File: config.mk
export PLATFORM = asap7
export DESIGN_NAME = wormhole_out_chan_arbiter
export DESIGN_NICKNAME = d
export VERILOG_FILES = /design/src/rtl/wormhole_out_chan_arbiter.sv
export SDC_FILE = /design/constraint.sdc
export NUM_CORES = 1
export LEC_CHECK = 0
export BUFFER_PORTS_ARGS = -buffer_cell BUFx2_ASAP7_75t_R
export CORE_ASPECT_RATIO = 1.75
export CORE_MARGIN = 1
export CORE_UTILIZATION = 42
export CORNER = BC
export DETAILED_ROUTE_END_ITERATION = 7
export GPL_TIMING_DRIVEN = 0
export SYNTH_ARGS = -nofsm -noshare
export SYNTH_HDL_FRONTEND = slang
export SYNTH_SLANG_ARGS = --single-unit
File: constraint.sdc
# times in ps, capacitances in fF
create_clock -name clk_i -period 553 [get_ports clk_i]
set_input_delay 0 -clock clk_i [delete_from_list [all_inputs] [get_ports clk_i]]
set_output_delay 0 -clock clk_i [all_outputs]
set_load 2 [all_outputs]
File: src/rtl/wormhole_out_chan_arbiter.sv
// Output-channel arbiter for a 2D-mesh wormhole router node: grants one input VC per packet,
// preferring the highest hop count, round-robin on ties, with age-based anti-starvation.
module wormhole_out_chan_arbiter #(
  parameter int IN_N      = 5,
  parameter int FLIT_ID_W = 2,
  parameter int HOP_CNT_W = 4,
  parameter int AGE_W     = 4
) (
  input  logic                         clk_i,
  input  logic                         rst_ni,
  input  logic [IN_N-1:0]              req_i,
  input  logic [IN_N-1:0]              data_vld_i,
  input  logic [IN_N*FLIT_ID_W-1:0]    flit_id_i,
  input  logic [IN_N*HOP_CNT_W-1:0]    hop_cnt_i,
  input  logic                         fwd_rdy_i,
  output logic [$clog2(IN_N)-1:0]      sel_o,
  output logic [IN_N-1:0]              chan_alloc_o,
  output logic                         out_vld_o,
  output logic                         locked_o
);

  localparam int SEL_W = $clog2(IN_N);
  localparam logic [AGE_W-1:0]     AGE_MAX = '1;
  localparam logic [FLIT_ID_W-1:0] ID_HEAD = FLIT_ID_W'(2);
  localparam logic [FLIT_ID_W-1:0] ID_TAIL = FLIT_ID_W'(1);
  localparam logic [FLIT_ID_W-1:0] ID_HT   = FLIT_ID_W'(3);

  typedef enum logic {ST_IDLE, ST_LOCKED} state_t;

  state_t                 state_q, state_d;
  logic [SEL_W-1:0]       owner_q, owner_d;
  logic [SEL_W-1:0]       rr_ptr_q, rr_ptr_d;
  logic [AGE_W-1:0]       age_q [IN_N];
  logic [AGE_W-1:0]       age_d [IN_N];

  logic [FLIT_ID_W-1:0]   flit_a [IN_N];
  logic [HOP_CNT_W-1:0]   hop_a  [IN_N];
  logic [IN_N-1:0]        cand;
  logic                   win_vld;
  logic [SEL_W-1:0]       win_idx;
  logic                   tail_xfer;

  // Index arithmetic wraps at IN_N, which need not be a power of two.
  function automatic logic [SEL_W-1:0] wrap_add(input logic [SEL_W-1:0] base, input int k);
    int s;
    s = int'(base) + k;
    if (s >= IN_N) s = s - IN_N;
    return SEL_W'(s);
  endfunction

  always_comb begin
    for (int i = 0; i < IN_N; i++) begin
      flit_a[i] = flit_id_i[i*FLIT_ID_W +: FLIT_ID_W];
      hop_a[i]  = hop_cnt_i[i*HOP_CNT_W +: HOP_CNT_W];
      cand[i]   = req_i[i] & data_vld_i[i] & ((flit_a[i] == ID_HEAD) | (flit_a[i] == ID_HT));
    end
  end

  // Scan from rr_ptr so the first hit wins ties; a saturated age overrides hop priority.
  always_comb begin
    logic                 old_found;
    logic [SEL_W-1:0]     old_idx;
    logic                 best_found;
    logic [HOP_CNT_W-1:0] best_hop;
    logic [SEL_W-1:0]     best_idx;
    logic [SEL_W-1:0]     idx;
    old_found  = 1'b0;
    old_idx    = '0;
    best_found = 1'b0;
    best_hop   = '0;
    best_idx   = '0;
    idx        = '0;
    for (int k = 0; k < IN_N; k++) begin
      idx = wrap_add(rr_ptr_q, k);
      if (cand[idx]) begin
        if (!old_found && (age_q[idx] == AGE_MAX)) begin
          old_found = 1'b1;
          old_idx   = idx;
        end
        if (!best_found || (hop_a[idx] > best_hop)) begin
          best_found = 1'b1;
          best_hop   = hop_a[idx];
          best_idx   = idx;
        end
      end
    end
    win_vld = best_found;
    win_idx = old_found ? old_idx : best_idx;
  end

  always_comb begin
    state_d      = state_q;
    owner_d      = owner_q;
    rr_ptr_d     = rr_ptr_q;
    chan_alloc_o = '0;
    out_vld_o    = 1'b0;
    locked_o     = 1'b0;
    tail_xfer    = 1'b0;
    case (state_q)
      ST_IDLE: begin
        if (win_vld) begin
          state_d = ST_LOCKED;
          owner_d = win_idx;
        end
      end
      ST_LOCKED: begin
        locked_o     = 1'b1;
        chan_alloc_o = IN_N'(1) << owner_q;
        out_vld_o    = data_vld_i[owner_q] & fwd_rdy_i;
        // Only a transferred tail releases the lock; a stray HEAD is forwarded as body.
        tail_xfer    = out_vld_o & ((flit_a[owner_q] == ID_TAIL) | (flit_a[owner_q] == ID_HT));
        if (tail_xfer) begin
          state_d  = ST_IDLE;
          rr_ptr_d = wrap_add(owner_q, 1);
        end
      end
      default: state_d = ST_IDLE;
    endcase
  end

  always_comb begin
    for (int i = 0; i < IN_N; i++) begin
      age_d[i] = age_q[i];
      if (!req_i[i]) begin
        age_d[i] = '0;
      end else if ((state_q == ST_IDLE) && win_vld && (win_idx == SEL_W'(i))) begin
        age_d[i] = '0;
      end else if ((state_q == ST_LOCKED) && (owner_q == SEL_W'(i))) begin
        if (tail_xfer) age_d[i] = '0;
      end else if (cand[i] && (age_q[i] != AGE_MAX)) begin
        age_d[i] = age_q[i] + AGE_W'(1);
      end
    end
  end

  always_ff @(posedge clk_i or negedge rst_ni) begin
    if (!rst_ni) begin
      state_q  <= ST_IDLE;
      owner_q  <= '0;
      rr_ptr_q <= '0;
      for (int i = 0; i < IN_N; i++) age_q[i] <= '0;
    end else begin
      state_q  <= state_d;
      owner_q  <= owner_d;
      rr_ptr_q <= rr_ptr_d;
      for (int i = 0; i < IN_N; i++) age_q[i] <= age_d[i];
    end
  end

  assign sel_o = owner_q;

endmodule

==> impl_metrics.env <==
export IMPL_cp_required_ps=583
export IMPL_drive_gt1_frac=0.453
export IMPL_gp_routability_congestion=0.618
export IMPL_max_cap_viol_count=0
export IMPL_die_h_um=20.1
export IMPL_setup_reg_to_reg_worst_slack_ps=-41
export IMPL_route_m3_wl_um=1450
export IMPL_design_core_area_sq_um=183
export IMPL_fin_worst_hold_slack_ps=-0.964
export IMPL_max_h_tree_level=1
export IMPL_yosys_most_used_dff="DFFASRHQNx1"
export IMPL_synth_compound_area_frac=0.430
export IMPL_worst_pin_slew_ps=96.6
export IMPL_synth_cells=718
export IMPL_post_synth_cell_area_avg_sq_um=0.109
export IMPL_synthesis_area_sq_um=78.6
export IMPL_worstSetupEndpointType="flip-flop"
export IMPL_synthXorXnorAreaFrac=0.00408
export IMPL_drt_iter0_markers=205
export IMPL_route_vias_total=7789
export IMPL_route_detailed_wl_per_inst_um=2.49
export IMPL_die_x_um=12.3
export IMPL_cts_tree="done"
export IMPL_synthArstFlopShare=1.00
export IMPL_finalSetupViolations=20
export IMPL_violations="hold timing, setup timing"
export IMPL_fraction_of_synthesized_cell_area_taken_by_the_top_area_cell_type=0.130
export IMPL_final_critical_path_setup_slack_ps=-41.3
export IMPL_drt_pass1_iterations=4
export IMPL_yosysWarnings=1
export IMPL_antenna_diode_count=0
export IMPL_tritoncts_num_buffers=3
export IMPL_clock_pin_slew_of_the_registers_on_the_worst_case_setup_and_hold_paths_ps=24
export IMPL_mostFrequentLayoutCells="BUFx2 (89), AO21x1 (82), INVx1 (60), AND2x2 (52)"
export IMPL_seq_area_frac_synth=0.130
export IMPL_route_detailed_vias_per_inst=7.88
export IMPL_io_pin_count=53
export IMPL_design_final_nets=900
export IMPL_rows=66
export IMPL_clock_tree_buffer_depth=2
export IMPL_synth_comb_area_leader="compound AO/OA/AOI/OAI gates"
export IMPL_m4_wl_post_dr_um=160
export IMPL_layout_cells_most_common="BUFx2"
export IMPL_clock_tree_root_cell="BUFx4"
export IMPL_port_buffers=51
export IMPL_post_synth_top_area_cell="DFFASRHQNx1"
export IMPL_yosys_register_bits=27
export IMPL_drt_antenna_violating_nets=0
export IMPL_rsz0062_at_grt="yes"
export IMPL_number_of_global_route_vias_before_repair=7313
export IMPL_fin_worst_skew_ps=4.24
export IMPL_clock_sinks=27
export IMPL_upper_clock_frequency_limit_ghz=1.68
export IMPL_remaining_drc_errors=0
export IMPL_timing_hold_worst_class="primary input to asynchronous set/reset pin"
export IMPL_grt_first_pass_wirelength_um=3740
export IMPL_finalHoldViolations=4
export IMPL_critical_path_class="flip-flop to flip-flop"
export IMPL_worst_path_max_fanout=10
export IMPL_cp_start_kind="flip-flop"
export IMPL_drt_total_wl_um=2460
export IMPL_yosys_area_share_adder=0.0100
export IMPL_worst_skew_pair_latency_ps=44
export IMPL_ys_top_cells_by_area="DFFASRHQNx1 (13%), AO21x1 (9.2%), OA211x2 (7.0%), AND2x2 (6.0%), NAND2x1 (5.9%)"
export IMPL_max_slew_vio_count=0
export IMPL_leftover_overflow_at_the_end_of_global_routing=0
export IMPL_largest_net_degree_at_the_start_of_global_routing=28
export IMPL_grt_use_total=0.118
export IMPL_detailedPlacementHpwl_um=1960
export IMPL_layout_min_cycle_time_ps=594
export IMPL_m2Wirelength_um=738
export IMPL_area_growth_syn_to_layout_pct=20.2
export IMPL_synthDistinctLibCells=47
export IMPL_synth_simple_area_share=0.343
export IMPL_initial_core_util=0.430
export IMPL_period_share=1.07
export IMPL_die_area_sq_um=248
export IMPL_cp_data_arrival_time_ps=624
export IMPL_finish_utilization=0.517
export IMPL_outcome="finished, violations left"
export IMPL_max_slew_headroom=0.698
[state kept, by name, indices dropped and copies added (netlist names)]
| name | count |
|---|---|
| age_q | 20 |
| rr_ptr_q | 3 |
| sel_o | 3 |
| state_q | 1 |
[critical path, cell delays in order, from the launching register on]
cell	delay, ps
DFFASRHQNx1	45
BUFx6f	19
INVx4	11
BUFx6f	17
BUFx6f	17
AOI21x1	10
AOI211x1	16
OAI22x1	25
NOR2x2	16
OR4x1	34
AO31x2	21
AO22x2	21
AO22x2	23
OAI21x1	27
AO211x2	27
AOI221x1	28
OAI21x1	26
AO211x2	25
AOI221x1	31
BUFx3	25
OAI21x1	9
AO211x2	26
OR4x1	18
BUFx3	16
AND3x1	17
OA22x2	16
[logic make-up after synthesis]
| family | Yosys count |
|---|---|
| AOI/OAI and AO/OA | 281 |
| xor gates and xnor gates | 2 |
| adders and majority gates | 6 |
| buffers and inverters | 109 |
| DFF | 27 |
| other | 1 |
| and+or+nand+nor | 292 |
[metrics by stage]
step           setup TNS (ps)  setup WS, ps  instance area [sq um]  cells
2_1_floorplan            -445         -42.2                   79.7    744
6_report                 -548         -41.3                   94.4    988
5_1_grt                  -790         -53.4                   94.4    988
4_1_cts                  -569         -41.3                   92.6    974
3_3_place_gp            -1569         -92.3                   87.3    927
3_5_place_dp            -1688         -97.9                   87.3    927
[Yosys cell counts (2+ instances only)]
master,n
AND2x2,54
AND3x1,50
AND4x1,11
AO211x2,11
AO21x1,83
AO221x1,10
AO222x2,2
AO22x1,7
AO31x2,2
AO32x1,9
AOI211x1,6
AOI21x1,12
AOI221x1,2
AOI22x1,7
BUFx2,37
BUFx3,5
BUFx6f,3
DFFASRHQNx1,27
INVx1,61
MAJx2,6
NAND2x1,53
NAND3x1,6
NOR2x1,23
NOR3x1,5
OA211x2,47
OA21x2,33
OA222x2,3
OA22x2,13
OA31x2,2
OA33x2,5
OAI21x1,17
OAI22x1,7
OR2x2,24
OR3x1,45
OR4x1,13
OR5x1,6
[cell type report]
class	instances	area, sq um
well taps	132	3.85
tie cells	27	1.18
plain buffers	45	4.24
repair buffers	109	8.92
clock inverters	1	0.0875
flip-flops and latches	27	10.2
inverters	63	2.83
multi-input cells	581	62.8
fillers	1057	88.4
clock buffers	3	0.306
[routing by layer]
| metal | up-vias | GRT usage | share of wire |
|---|---|---|---|
| M7 | - | 0 | 0 |
| M6 | 0 | 0 | 0 |
| M5 | 0 | 0.0383 | 0.045 |
| M4 | 85 | 0.0122 | 0.065 |
| M3 | 472 | 0.297 | 0.59 |
| M2 | 4300 | 0.210 | 0.30 |
| M1 | 2932 | - | - |
[path summary, 6_finish.rpt]
path                                    startpoint                    end  cells past startpoint
hold / removal                              rst_ni   sel_o[0]$_DFFE_PN0P_                      4
hold reg to reg               age_q[2]$_DFFE_PN0P_   age_q[2]$_DFFE_PN0P_                      1
setup / recovery           rr_ptr_q[2]$_DFFE_PN0P_  age_q[16]$_DFFE_PN0P_                     25
min in group clk_i                   data_vld_i[4]   age_q[2]$_DFFE_PN0P_                      4
max in group asynchronous                   rst_ni  age_q[15]$_DFFE_PN0P_                      4
setup reg to reg           rr_ptr_q[2]$_DFFE_PN0P_  age_q[16]$_DFFE_PN0P_                     25
[timing repair]
item                                    in CTS  in global routing
endpoints found under the setup margin      23                 22
gates cloned                                 1                  1
pin swaps                                   32                 30
hold buffers                                 9                  0
setup buffers                               34                 13
resized for setup                           42                 11
endpoints found under the hold margin       38                  0
Power is not shown: default switching activity piles up to over one toggle a cycle in this logic, so the estimate is an artifact.
